==> src/rtl/alu_sliced.sv <==
// Serial Game Boy-style ALU: WIDTH-bit operands processed SLICE bits per clock
// through one SLICE-wide adder, valid/ready handshake on both sides.
module alu_sliced #(
    parameter int unsigned WIDTH = 16,
    parameter int unsigned SLICE = 8
) (
    input  logic             clk,
    input  logic             rst,
    input  logic             in_valid,
    output logic             in_ready,
    input  logic [WIDTH-1:0] regA,
    input  logic [WIDTH-1:0] regB,
    input  logic [3:0]       opcode,
    input  logic             carryIn,
    output logic             out_valid,
    input  logic             out_ready,
    output logic [WIDTH-1:0] res,
    output logic [7:0]       flagsOut
);

    localparam int unsigned NSLICE = WIDTH / SLICE;
    localparam int unsigned CW     = (NSLICE > 1) ? $clog2(NSLICE) : 1;
    localparam int unsigned IW     = $clog2(WIDTH);

    localparam logic [3:0] OP_ADD  = 4'h0;
    localparam logic [3:0] OP_ADC  = 4'h1;
    localparam logic [3:0] OP_SUB  = 4'h2;
    localparam logic [3:0] OP_SBC  = 4'h3;
    localparam logic [3:0] OP_CP   = 4'h4;
    localparam logic [3:0] OP_AND  = 4'h5;
    localparam logic [3:0] OP_OR   = 4'h6;
    localparam logic [3:0] OP_XOR  = 4'h7;
    localparam logic [3:0] OP_RL   = 4'h8;
    localparam logic [3:0] OP_RR   = 4'h9;
    localparam logic [3:0] OP_BSL  = 4'hA;
    localparam logic [3:0] OP_BSR  = 4'hB;
    localparam logic [3:0] OP_SWAP = 4'hC;

    typedef enum logic [1:0] {IDLE, BUSY, DONE} state_t;

    state_t            state_q, state_n;
    logic [WIDTH-1:0]  a_q, b_q, res_q, res_n;
    logic [3:0]        op_q;
    logic              cry_q, cry_n;
    logic              nz_q;
    logic [CW-1:0]     cnt_q, idx;
    logic [7:0]        flags_q, flags_n;

    logic              last, accept, msb_first, is_sub, is_arith, is_shift;
    logic [IW-1:0]     sh;
    logic [WIDTH-1:0]  swp;
    logic [SLICE-1:0]  a_s, b_s, bx, val, wr;
    logic [SLICE:0]    a_e, bx_e, sum;
    logic              h_bit, z_f, h_f, c_f;

    assign last   = (cnt_q == CW'(NSLICE - 1));
    assign accept = in_valid && in_ready;

    // State register
    always_ff @(posedge clk or posedge rst) begin
        if (rst) state_q <= IDLE;
        else     state_q <= state_n;
    end

    // Next-state logic
    always_comb begin
        state_n = state_q;
        case (state_q)
            IDLE: if (in_valid) state_n = BUSY;
            BUSY: if (last) state_n = DONE;
            DONE: if (out_ready) state_n = IDLE;
            default: state_n = IDLE;
        endcase
    end

    // Handshake outputs decoded from the state register
    always_comb begin
        in_ready  = 1'b0;
        out_valid = 1'b0;
        case (state_q)
            IDLE: in_ready  = 1'b1;
            DONE: out_valid = 1'b1;
            default: ;
        endcase
    end

    // Slice datapath: RR/BSR walk MSB-first so the shifted-in bit flows downward
    always_comb begin
        msb_first = (op_q == OP_RR) || (op_q == OP_BSR);
        is_sub    = (op_q == OP_SUB) || (op_q == OP_SBC) || (op_q == OP_CP);
        is_arith  = (op_q <= OP_CP);
        is_shift  = (op_q >= OP_RL) && (op_q <= OP_BSR);
        idx       = msb_first ? (CW'(NSLICE - 1) - cnt_q) : cnt_q;
        sh        = IW'(idx) * IW'(SLICE);
        swp       = {a_q[WIDTH/2-1:0], a_q[WIDTH-1:WIDTH/2]};
        a_s       = a_q[sh +: SLICE];
        b_s       = b_q[sh +: SLICE];
        bx        = is_sub ? ~b_s : b_s;
        a_e       = {1'b0, a_s};
        bx_e      = {1'b0, bx};
        sum       = a_e + bx_e + (SLICE+1)'(cry_q ^ is_sub);
        // carry into bit 4 recovered from the sum, no second adder
        h_bit     = sum[4] ^ a_e[4] ^ bx_e[4] ^ is_sub;
        cry_n     = cry_q;
        val       = a_s;
        case (op_q)
            OP_ADD, OP_ADC, OP_SUB, OP_SBC, OP_CP: begin
                val   = sum[SLICE-1:0];
                cry_n = sum[SLICE] ^ is_sub;
            end
            OP_AND:  val = a_s & b_s;
            OP_OR:   val = a_s | b_s;
            OP_XOR:  val = a_s ^ b_s;
            OP_RL, OP_BSL: begin
                val   = {a_s[SLICE-2:0], cry_q};
                cry_n = a_s[SLICE-1];
            end
            OP_RR, OP_BSR: begin
                val   = {cry_q, a_s[SLICE-1:1]};
                cry_n = a_s[0];
            end
            OP_SWAP: val = swp[sh +: SLICE];
            default: val = a_s;
        endcase
        wr            = (op_q == OP_CP) ? a_s : val;
        res_n         = res_q;
        res_n[sh +: SLICE] = wr;
    end

    // Final flags; Z covers the whole word via the running nonzero accumulator
    always_comb begin
        z_f     = ~(nz_q | (|val));
        h_f     = is_arith ? h_bit : (op_q == OP_AND);
        c_f     = (is_arith || is_shift) ? cry_n : 1'b0;
        flags_n = 8'h00;
        if (op_q <= OP_SWAP) flags_n = {z_f, is_sub, h_f, c_f, 4'b0000};
    end

    // Operand capture and per-slice accumulation
    always_ff @(posedge clk or posedge rst) begin
        if (rst) begin
            a_q     <= '0;
            b_q     <= '0;
            op_q    <= '0;
            cry_q   <= 1'b0;
            nz_q    <= 1'b0;
            cnt_q   <= '0;
            res_q   <= '0;
            flags_q <= '0;
        end else begin
            case (state_q)
                IDLE: if (accept) begin
                    a_q   <= regA;
                    b_q   <= regB;
                    op_q  <= opcode;
                    cry_q <= ((opcode == OP_ADC) || (opcode == OP_SBC) ||
                              (opcode == OP_RL)  || (opcode == OP_RR)) ? carryIn : 1'b0;
                    nz_q  <= 1'b0;
                    cnt_q <= '0;
                end
                BUSY: begin
                    res_q <= res_n;
                    cry_q <= cry_n;
                    nz_q  <= nz_q | (|val);
                    cnt_q <= cnt_q + CW'(1);
                    if (last) flags_q <= flags_n;
                end
                default: ;
            endcase
        end
    end

    assign res      = res_q;
    assign flagsOut = flags_q;

endmodule

==> config.mk <==
export PLATFORM = ihp-sg13g2
export DESIGN_NAME = alu_sliced
export DESIGN_NICKNAME = d
export VERILOG_FILES = /design/src/rtl/alu_sliced.sv
export SDC_FILE = /design/constraint.sdc
export NUM_CORES = 1
export LEC_CHECK = 0
export BUFFER_PORTS_ARGS = -buffer_cell sg13g2_buf_4
export CORE_MARGIN = 24
export CORE_UTILIZATION = 45
export CTS_BUF_LIST = sg13g2_buf_8
export DETAILED_ROUTE_END_ITERATION = 12
export GPL_ROUTABILITY_DRIVEN = 0
export GPL_TIMING_DRIVEN = 0
export HOLD_SLACK_MARGIN = 0.02
export PLACE_DENSITY = 0.66
export SLEW_MARGIN = 20
export SYNTH_ARGS = -nofsm -noshare
export SYNTH_HDL_FRONTEND = slang
export SYNTH_SLANG_ARGS = --single-unit
==> constraint.sdc <==
create_clock -name clk -period 2.2 [get_ports clk]
set_input_delay 0.22 -clock clk [delete_from_list [all_inputs] [get_ports clk]]
set_output_delay 0.22 -clock clk [all_outputs]
set_load 0.02 [all_outputs]
# Word-level counts from Yosys, hierarchy flattened
# Index checks and enable logic that the tools add are counted.
# W data, S select, Z words.
[op_classes]
shift = 5
mux = 21
n_bitwise = 11
n_addsub = 5
n_reduce_logical = 20
eq_ne = 22
magnitude_cmp = 4
[ops]
columns = ["op", "count"]
rows = [
  ["$pmux W8 S7", 1],
  ["$shiftx A16 B5 Y8", 3],
  ["$eq A4 B4 Y1 const B", 7],
  ["$mux W8", 3],
  ["$bwmux W16", 1],
  ["$eq A4 B3 Y1 const B", 4],
  ["$shift A8 B6 Y16 const A", 1],
  ["$shiftx A8 B6 Y16", 1],
  ["$eq A4 B2 Y1 const B", 3],
  ["$add A8 B8 Y9", 1],
  ["$add A9 B1 Y9", 1],
  ["$and A8 B8 Y8", 1],
  ["$eq A4 B1 Y1 const B", 2],
  ["$le A4 B4 Y1 const B", 2],
  ["$mux W1", 8],
  ["$ne A2 B2 Y1 const B", 4],
  ["$not A8 Y8", 1],
  ["$or A8 B8 Y8", 1],
  ["$reduce_or A8 Y1", 1],
  ["$xor A8 B8 Y8", 1],
  ["$logic_or A1 B1 Y1", 7],
  ["$mux W2", 3],
  ["$neg A4 Y6", 1],
  ["$pmux W1 S2", 3],
  ["other kinds (19)", 27],
]
[word_totals]
out_inout_bits = 26
register_bits = 65
wordCells = 97

# Depth between registers and ports, before layout
# Gate-level depths: netlist of run 1.
[depth]
ltp_word = 13
depth_mapped = 14
depth_no_buf = 11

# Least setup slack after synthesis of run 1
# Ideal clock, no wire load.
[synth_timing]
path_kind = "register to register"
from = "register op_q[0]"
to = "register flags_q[7] (netlist: flagsOut[7])"
path_stages_with_launch = 14
setup_ns = 0.130
setup_slack_ns = -0.038
required_time_ns = 2.070
arrival_ns = 2.107
n_path_buf = 2
path_cell_list = "dfrbpq_1 buf_16 nand3b_1 xnor2_1 mux2_2 nand2b_2 a221oi_1 o21ai_1 buf_4 a221oi_1 xnor2_1 a21oi_2 nand4_1 o21ai_1"
[synth_between]
elab_chain_len = 13
word_cells_on_any_way = 37
classes_between = "add/sub (2); order compare (1); eq/ne (12); shift (3); mux (4); bitwise (7); reduce/logical (8)"
[synth_rtl]
columns = ["element", "line_no", "rtl"]
rows = [
  ["start: declaration", "43", "logic [3:0] op_q;"],
  ["start signal: assignment", "155", "op_q <= opcode;"],
  ["$eq A4 B4 Y1", "89, 106", ""],
  ["$logic_or A1 B1 Y1", "89", "msb_first = (op_q == OP_RR) || (op_q == OP_BSR);"],
  ["$mux W1", "93", "idx = msb_first ? (CW'(NSLICE - 1) - cnt_q) : cnt_q;"],
  ["$shiftx A16 B5 Y8", "97", "b_s = b_q[sh +: SLICE];"],
  ["$not A8 Y8", "98", "bx = is_sub ? ~b_s : b_s;"],
  ["$mux W8", "98", ""],
  ["$add A8 B8 Y9", "101", "sum = a_e + bx_e + (SLICE+1)'(cry_q ^ is_sub);"],
  ["$add A9 B1 Y9", "101", ""],
  ["$pmux W8 S7", "106", "case (op_q)"],
  ["$reduce_or A8 Y1", "132", "z_f = ~(nz_q | (|val));"],
  ["$or A1 B1 Y1", "132", ""],
  ["$not A1 Y1", "132", ""],
  ["$mux W8 *", "136", "if (op_q <= OP_SWAP) flags_n = {z_f, is_sub, h_f, c_f, 4'b0000};"],
  ["end signal: assignment", "166", "if (last) flags_q <= flags_n;"],
  ["end: declaration", "47", "logic [7:0] flags_q, flags_n;"],
]
# Every way passes the cells marked *; elsewhere a longest branch is shown, timed or not.
# A chain may end at the register's enable or synchronous reset.

# Final worst setup path of run 1
[layout_timing]
from = "register op_q[2]"
to = "register cry_q"
[layout_between]
elab_chain_len = 11
word_cells_on_any_way = 26
classes_between = "add/sub (2); eq/ne (8); shift (2); mux (4); bitwise (3); reduce/logical (7)"
[layout_rtl]
columns = ["element", "line_no", "rtl"]
rows = [
  ["$eq A4 B4 Y1", "89, 106", ""],
  ["$logic_or A1 B1 Y1", "89", ""],
  ["$mux W1", "93", ""],
  ["$shiftx A16 B5 Y8", "97", ""],
  ["$not A8 Y8", "98", ""],
  ["$mux W8", "98", ""],
  ["$add A8 B8 Y9", "101", ""],
  ["$add A9 B1 Y9", "101", ""],
  ["$xor A1 B1 Y1", "109", "cry_n = sum[SLICE] ^ is_sub;"],
  ["$pmux W1 S3 *", "106", ""],
  ["$pmux W1 S2 *", "151", "case (state_q)"],
  ["end signal: assignment", "156", "cry_q <= ((opcode == OP_ADC) || (opcode == OP_SBC) ||"],
  ["end signal: assignment", "163", "cry_q <= cry_n;"],
  ["end: declaration", "44", "logic cry_q, cry_n;"],
]
# Marked as above.

==> run summary, run 1 <==
Vias in the first global route: 4016
Failing checks: max-fanout violations, negative setup slack
Slew @ Worst Pin: 0.4484 ns
Post-synthesis xor/xnor area fraction: 0.05286
DR WL Metal4: 1204 µm
Wl on Metal2: 9604 µm
Post-synthesis mux area share: 0.2183
Placed Cells: 562
Final cell count without fillers: 627
DRC: 0
Simple logic cell fraction of the synthesized area: 0.1501
# hold bufs at CTS: 0
Compound-gate portion of the synthesized area: 0.1266
H-tree level count: 4
Max-cap violation count: 0
Clock root buffer: buf_8
Metal3 wire len: 8336 µm
Worst slack, placed: -0.7556 ns
Total grt overflow: 0
Antenna Cells: 0
Max Clk Rate: 411.5 MHz
CTS tree: done
Fin crit period: 2.430 ns
Fin worst setup slack: -0.2301 ns
Multi-input gate area: 4278 µm²
FP Rows: 33
Drt pass-1 iters: 5
Status: finished with violations
Unrepaired setup endpoints after global routing: yes
Clock tree buffer depth: 2
Area delta synth->final: 26.88%
Distinct cells, synth: 37
Syn Area/Cell: 16.57 µm²
Final worst-path cycle share: 1.105
Final Hold Fails: 0
WL final: 19150 µm
CTS buffer count: 17
CP Capture Type: flop
Largest net degree at the start of global routing: 17
Reg area: 2994 µm²
Starting density of the core: 0.4721
Hold WC Path Type: in2reg
Skew-Pair Late Insertion Delay: 0.22 ns
Die width: 178.7 µm
Share of cells above drive strength 1: 0.2185
Final setup violation count: 15
# Taps: 0
Type of origin of the critical path: flop
Initial DRC count: 255
Total core area: 16290 µm²
Port buffer count: 62
First-pass GRT wire length: 28890 µm
Die area: 31940 µm²
Flops & latches, synth: 61
Final nets: 667
Post-DP HPWL: 14600 µm
Num ports: 67
Routed wire per std cell: 30.54 µm
Die Y: 178.7 µm
Clock Pin Slew Worst Setup and Hold Paths: 0.03 ns
DR vias: 4011
Via density: 6.397
WP data arrival: 2.52 ns
Yosys Warn Count: 1
Fin Setup TNS: -1.610 ns
Number of fill cells: 870
Crit path kind: reg2reg
Clock skew: 0.007098 ns
Sequential cell area fraction in the yosys report: 0.3887
Final Core Density: 0.5990
Syn Inst Count: 464
Max-fanout violation count: 1
GR Util All Layers: 0.08123
Main combinational cell family by area after synthesis: multiplexers
Data required, critical path: 2.29 ns
ANT nets after route: 0
Mapped Area: 7689 µm²
Clk sink count: 61
Slew Viols, Final: 0
Worst-path maximum fanout: 5
Max_slew headroom: 0.8212
Initial antenna violation count: 0
[layout make-up]
class | instances | share of cell area
repair buffers | 148 | 0.1713
multi-input cells | 345 | 0.4385
inverters | 13 | 0.007253
flip-flops and latches | 61 | 0.3069
clock buffers | 17 | 0.04110
tie cells | 4 | 0.002976
clock inverters | 3 | 0.001674
plain buffers | 36 | 0.03031
[Yosys cell counts]
cell / instances / area (µm²)
a21o_1: 7 / 88.91
buf_4: 1 / 14.52
buf_16: 1 / 45.36
and4_1: 2 / 29.03
buf_1: 33 / 239.5
mux4_1: 3 / 114.3
mux2_2: 2 / 39.92
nand4_1: 5 / 54.43
buf_8: 2 / 47.17
mux2_1: 84 / 1524
nand2_2: 1 / 10.89
nor4_1: 2 / 21.77
or2_1: 6 / 54.43
nand2b_2: 1 / 14.52
xnor2_1: 18 / 261.3
or4_1: 1 / 14.52
nand3b_1: 1 / 12.70
dfrbpq_1: 61 / 2988
nand2b_1: 14 / 127.0
xor2_1: 10 / 145.2
inv_1: 13 / 70.76
nor3_1: 3 / 27.22
nor2_1: 30 / 217.7
nand3_1: 8 / 72.58
a21oi_2: 2 / 29.03
a21oi_1: 29 / 263.1
or3_1: 1 / 12.70
buf_2: 7 / 63.50
a22oi_1: 15 / 162.7
nor2b_1: 9 / 81.65
nor2_2: 1 / 10.89
o21ai_1: 33 / 299.4
and3_1: 3 / 38.10
and2_1: 15 / 136.1
a221oi_1: 9 / 130.6
tielo: 1 / 7.258
nand2_1: 30 / 217.7
[per-layer routing]
metal   vias to the layer above  share of wire  track usage
Metal2                     1822           0.50       0.2043
Metal3                      192           0.44       0.1261
Metal5                        -              0            0
Metal4                        0          0.063     0.003699
Metal1                     1997              -            -
[worst max-delay path, cell delays in order (launching register included)]
cell      delay [ns]
dfrbpq_2        0.18
nand3b_1        0.20
xor2_1          0.21
buf_2           0.16
mux2_1          0.19
and2_1          0.10
a221oi_1        0.23
o21ai_1         0.14
buf_4           0.12
a221oi_1        0.13
buf_2           0.13
buf_2           0.08
mux2_1          0.15
a22oi_1         0.16
a22oi_1         0.11
[cell families (layout without fill, tap and decap cells)]
group | after synthesis | count (layout)
simple gates | 133 | 133
compound gates | 95 | 95
mux | 89 | 89
flops | 61 | 61
buf+inv | 57 | 217
xor+xnor | 28 | 28
other cells | 1 | 4
[cells in the final DEF, fill, tap and decap left out, types with 2 or more instances in the layout]
cell type / instances
tielo: 4
or2_1: 6
buf_4: 67
nor3_1: 2
o21ai_1: 33
a21oi_2: 7
and2_1: 15
nand2_1: 30
inv_1: 16
a221oi_1: 9
nand2b_1: 14
dfrbpq_2: 3
buf_2: 23
a22oi_1: 15
buf_1: 89
nor2_1: 27
nand3_1: 8
nor2b_1: 9
xnor2_1: 18
mux4_1: 3
nand4_1: 5
buf_8: 21
a21o_1: 7
mux2_2: 7
dfrbpq_1: 58
nor2_2: 4
a21oi_1: 24
xor2_1: 10
and3_1: 3
and4_1: 2
mux2_1: 79
[sequential cells by signal, summed over array words and instances, names as in the netlist]
| register | cells |
|---|---|
| b_q | 16 |
| flagsOut | 4 |
| cnt_q | 1 |
| a_q | 16 |
| res | 16 |
| cry_q | 1 |
| state_q | 2 |
| nz_q | 1 |
| op_q | 4 |
[stage by stage]
stage / instance area [µm²] / hold WS, ns
final: 9756 / 0.1898
after global routing: 9756 / 0.1722
after CTS: 9636 / 0.1763
after detailed placement: 8851 / 0.2827
after global placement: 8611 / 0.2785
after floorplan: 7711 / 0.2706
[final timing paths]
check / startpoint / to / slack (ns) / cells after the start
setup reg to reg: op_q[2] / cry_q / -0.23 / 14
hold reg to reg: flagsOut[4] / flagsOut[4] / 0.29 / 2
min in group asynchronous: rst / a_q[8] / 0.47 / 3
setup / recovery: op_q[2] / cry_q / -0.23 / 14
hold / removal: regB[4] / b_q[4] / 0.19 / 2
max in group asynchronous: rst / res[15] / 1.16 / 5
[timing repair]
action | in CTS | in global routing
hold endpoints to repair | 0 | 0
resized for setup | 24 | 24
setup buffers | 36 | 21
setup endpoints to repair | 21 | 15
pin swaps | 20 | 25
Power of run 1 is not shown: default switching activity piles up to over one toggle a cycle in this logic, so the estimate is an artifact.
==> run 2: changes to the inputs <==
--- a/config.mk
+++ b/config.mk
@@ -13,7 +13,7 @@
 export GPL_ROUTABILITY_DRIVEN = 0
 export GPL_TIMING_DRIVEN = 0
 export HOLD_SLACK_MARGIN = 0.02
-export PLACE_DENSITY = 0.66
+export PLACE_DENSITY = 0.64
 export SLEW_MARGIN = 20
 export SYNTH_ARGS = -nofsm -noshare
 export SYNTH_HDL_FRONTEND = slang
==> constraint.sdc (replaced) <==
create_clock -name clk -period 2.95 [get_ports clk]
set_input_delay 0.295 -clock clk [delete_from_list [all_inputs] [get_ports clk]]
set_output_delay 0.295 -clock clk [all_outputs]
set_load 0.02 [all_outputs]
==> run summary, run 2 (synthesis results as in run 1) <==
Number of fill cells: 879
Hold WC Path Type: in2reg
# Taps: 0
R2R cell count: 14
Commonest non-fill, non-tap cell in the layout: mux2_1
Status: finished with violations
Slowest CP cell: mux2_2
Routed wire per std cell: 30.32 µm
CP Capture Type: flop
Total core area: 16290 µm²
Max-fanout violation count: 1
Data required, critical path: 3.04 ns
Type of origin of the critical path: flop
Starting density of the core: 0.4721
Fin worst setup slack: 0.1848 ns
Area delta synth->final: 21.05%
WP data arrival: 2.86 ns
Antenna Cells: 0
Via density: 6.313
Num ports: 67
WL final: 17800 µm
Slew Viols, Final: 0
Fin crit period: 2.765 ns
Clock tree buffer depth: 2
Final nets: 627
Slew @ Worst Pin: 0.4293 ns
First-pass GRT wire length: 27030 µm
Die area: 31940 µm²
Initial DRC count: 191
DRC: 0
# hold bufs at CTS: 0
Final setup violation count: 0
Final worst-path cycle share: 0.9373
Unrepaired setup endpoints after global routing: no
Share of cells above drive strength 1: 0.1687
Clock skew: 0.01256 ns
End of the critical path: cry_q
GR Util All Layers: 0.07693
H-tree level count: 4
DR vias: 3706
Commonest non-fill, non-tap cells in the layout: 84 x mux2_1, 69 x buf_1, 63 x buf_4
Port buffer count: 62
Skew-Pair Late Insertion Delay: 0.23 ns
Final Hold Fails: 0
RR Endpoint: cry_q
Worst-path maximum fanout: 8
FP Rows: 33
Failing checks: max-fanout violations
R2R Path Start: op_q[0]
Clock root buffer: buf_8
Vias in the first global route: 3837
Setup crit start: op_q[0]
Flop-to-flop setup slack: 0.18 ns
CTS tree: done
Post-DP HPWL: 14360 µm
Critical-path cell list: buf_16 > nand3b_1 > xnor2_1 > buf_8 > buf_1 > mux2_2 > xor2_1 > nand3_1 > and4_1 > a221oi_1 > buf_1 > mux2_1 > a22oi_1 > a22oi_1
Biggest cell delay along the critical path: 0.29 ns
Largest net degree at the start of global routing: 17
Drt pass-1 iters: 4
Crit path kind: reg2reg
Max_slew headroom: 0.8288
Clock Pin Slew Worst Setup and Hold Paths: 0.03 ns
Max Clk Rate: 361.6 MHz
Total grt overflow: 0
Initial antenna violation count: 0
Die width: 178.7 µm
Max-cap violation count: 0
ANT nets after route: 0
Worst slack, placed: -0.01741 ns
Clk sink count: 61
CTS buffer count: 17
Die Y: 178.7 µm
==> run 2: changes by cell type in the layout (fill, tap and decap cells not counted), moves of 4 or more <==
| cell | delta |
|---|---|
| buf_1 | -20 |
| a21oi_1 | +5 |
| mux2_2 | -5 |
| buf_4 | -4 |
| a21oi_2 | -5 |
| buf_2 | -14 |
| mux2_1 | +5 |
==> run 2: worst min-delay path by stage <==
stage | from | to | slack, ns | depth (start not counted)
finish | regB[12] | b_q[12] | 0.26 | 2
global route | regB[12] | b_q[12] | 0.24 | 2
CTS | regB[7] | b_q[7] | 0.25 | 2
detailed placement | flagsOut[7] | flagsOut[7] | 0.28 | 2
global placement | flagsOut[7] | flagsOut[7] | 0.28 | 2
floorplan | state_q[1] | state_q[0] | 0.27 | 1
==> run 2: metrics by stage <==
stage	utilization	hold WS [ns]	setup TNS (ns)	area, µm²	instances
6_report	0.5715	0.2612	0	9308	587
5_1_grt	0.5715	0.2363	0	9308	587
4_1_cts	0.5710	0.2457	0	9299	586
3_5_place_dp	0.5439	0.2825	-0.01751	8858	563
3_3_place_gp	0.5287	0.2774	0	8611	529
2_1_floorplan	-	0.2706	0	7711	467
==> run 2: final cells by class <==
| cell class | count | area, µm² | area share |
|---|---|---|---|
| sequential | 61 | 2988 | 0.3211 |
| clock inverter | 3 | 16.33 | 0.001754 |
| tie | 4 | 29.03 | 0.003119 |
| clock buffer | 17 | 401.0 | 0.04308 |
| multi-input combinational | 345 | 4213 | 0.4526 |
| timing repair buffer | 100 | 1179 | 0.1267 |
| buffer | 44 | 410.1 | 0.04405 |
| inverter | 13 | 70.76 | 0.007602 |
==> run 2: worst max-delay path: cells and delay by family, from the launching register on <==
family                    cells  cell delay [ns]
xor gates and xnor gates      2             0.33
buffers and inverters         4             0.56
and+or+nand+nor               3             0.55
muxes                         2             0.45
AOI/OAI and AO/OA             3             0.53
DFF                           1             0.21
==> run 2: routing by layer <==
metal	routed length, µm	track usage	part of all wire
Metal5	27	0	0.0015
Metal4	878	0.002703	0.049
Metal3	7895	0.1239	0.44
Metal2	8993	0.1885	0.51
==> run 2: what timing repair did <==
action,4_1_cts,5_1_grt
resized for setup,0,1
setup endpoints to repair,2,2
setup buffers,3,1
pin swaps,2,1
cloned,0,0
Power of run 2 is left out for the same reason.
==> run 3: changes to the inputs <==
--- a/config.mk
+++ b/config.mk
@@ -13,7 +13,7 @@
 export GPL_ROUTABILITY_DRIVEN = 0
 export GPL_TIMING_DRIVEN = 0
 export HOLD_SLACK_MARGIN = 0.02
-export PLACE_DENSITY = 0.64
+export PLACE_DENSITY = 0.66
 export SLEW_MARGIN = 20
 export SYNTH_ARGS = -nofsm -noshare
 export SYNTH_HDL_FRONTEND = slang
==> run summary, run 3 (synthesis results as in run 1) <==
Crit path kind: reg2reg
Clock Pin Slew Worst Setup and Hold Paths: 0.03 ns
FP Rows: 33
Status: finished with violations
Data required, critical path: 3.06 ns
Final instance area: 9306 µm²
CP Capture Type: flop
Number of fill cells: 898
Skew-Pair Late Insertion Delay: 0.22 ns
Initial DRC count: 258
Hold WC Path Type: in2reg
Final nets: 627
Share of cells above drive strength 1: 0.1670
Vias in the first global route: 3935
Unrepaired setup endpoints after global routing: no
Placed cell areas: 8851 µm²
Slew Viols, Final: 0
Port buffer count: 62
WL final: 18150 µm
Slew @ Worst Pin: 0.4508 ns
Total core area: 16290 µm²
Die area: 31940 µm²
Max-fanout violation count: 1
Via density: 6.545
DRC: 0
Initial antenna violation count: 0
Largest net degree at the start of global routing: 17
Clock skew: 0.005894 ns
Die width: 178.7 µm
Fin crit period: 2.751 ns
Commonest non-fill, non-tap cells in the layout: 84 x mux2_1, 70 x buf_1, 63 x buf_4
Clock root buffer: buf_8
Drt pass-1 iters: 5
Max Clk Rate: 363.5 MHz
# hold bufs at CTS: 0
DR vias: 3842
Die Y: 178.7 µm
CTS buffer count: 17
First-pass GRT wire length: 27960 µm
Final worst-path cycle share: 0.9326
Post-DP HPWL: 14580 µm
Max_slew headroom: 0.8202
WP data arrival: 2.86 ns
Antenna Cells: 0
H-tree level count: 4
Num ports: 67
Worst-path maximum fanout: 8
Type of origin of the critical path: flop
Commonest non-fill, non-tap cell in the layout: mux2_1
Clk sink count: 61
Starting density of the core: 0.4721
Failing checks: max-fanout violations
Clock tree buffer depth: 2
# Taps: 0
Final setup violation count: 0
CTS tree: done
Max-cap violation count: 0
Area delta synth->final: 21.02%
Routed wire per std cell: 30.92 µm
Total grt overflow: 0
Final Hold Fails: 0
GR Util All Layers: 0.07930
ANT nets after route: 0
-- run 3: changes by cell type in the layout (fill, tap and decap cells not counted) --
cell,change
buf_2,-1
buf_1,+1
-- run 3: path summary, 6_finish.rpt --
path                             start           to  slack [ns]  cells past startpoint
max                            op_q[0]         nz_q        0.20                     17
min                           regA[10]      a_q[10]        0.26                      2
max reg2reg                    op_q[0]         nz_q        0.20                     17
min reg2reg                flagsOut[4]  flagsOut[4]        0.29                      2
max in group asynchronous          rst  flagsOut[7]        2.08                      4
min in group asynchronous          rst       a_q[9]        0.55                      3
-- run 3: repair_timing --
item                                    4_1_cts  5_1_grt
endpoints found under the setup margin        2        2
pin swaps                                     1        2
gates cloned                                  0        0
resized for setup                             0        0
setup buffers                                 2        3
-- run 3: metal layers --
layer	global-route usage	wire [µm]
Metal3	0.1293	8282
Metal4	0.001138	976
Metal2	0.1939	8855
Metal5	0	33
-- run 3: layout make-up --
type / instances / area (µm²) / share of cell area
buffer: 44 / 410.1 / 0.04406
clock buffer: 17 / 401.0 / 0.04309
clock inverter: 3 / 16.33 / 0.001755
inverter: 13 / 70.76 / 0.007604
multi-input combinational: 345 / 4213 / 0.4527
sequential: 61 / 2988 / 0.3211
tie: 4 / 29.03 / 0.003120
timing repair buffer: 100 / 1178 / 0.1265
-- run 3: worst max-delay path, stage by stage (launching register included) --
cell and delay [ns]:
dfrbpq_1 0.21, buf_16 0.10, nand3b_1 0.16, xor2_1 0.19
buf_2 0.14, buf_1 0.25, mux2_1 0.22, buf_1 0.10
buf_1 0.18, xnor2_1 0.16, and4_1 0.12, a221oi_1 0.15
buf_2 0.12, xnor2_1 0.08, a21oi_2 0.11, nand4_1 0.17
buf_1 0.11, and2_1 0.07
-- run 3: through the flow --
step	hold slack [ns]	util	TNS, ns	setup slack (ns)	cells
2_1_floorplan	0.2706	-	0	0.7123	467
3_3_place_gp	0.2772	0.5287	0	0.2289	529
3_5_place_dp	0.2816	0.5434	-0.05321	-0.03694	562
4_1_cts	0.2475	0.5700	0	0.1241	584
5_1_grt	0.2267	0.5714	0	0.03066	587
6_report	0.2611	0.5714	0	0.1988	587
Power of run 3 is left out for the same reason.
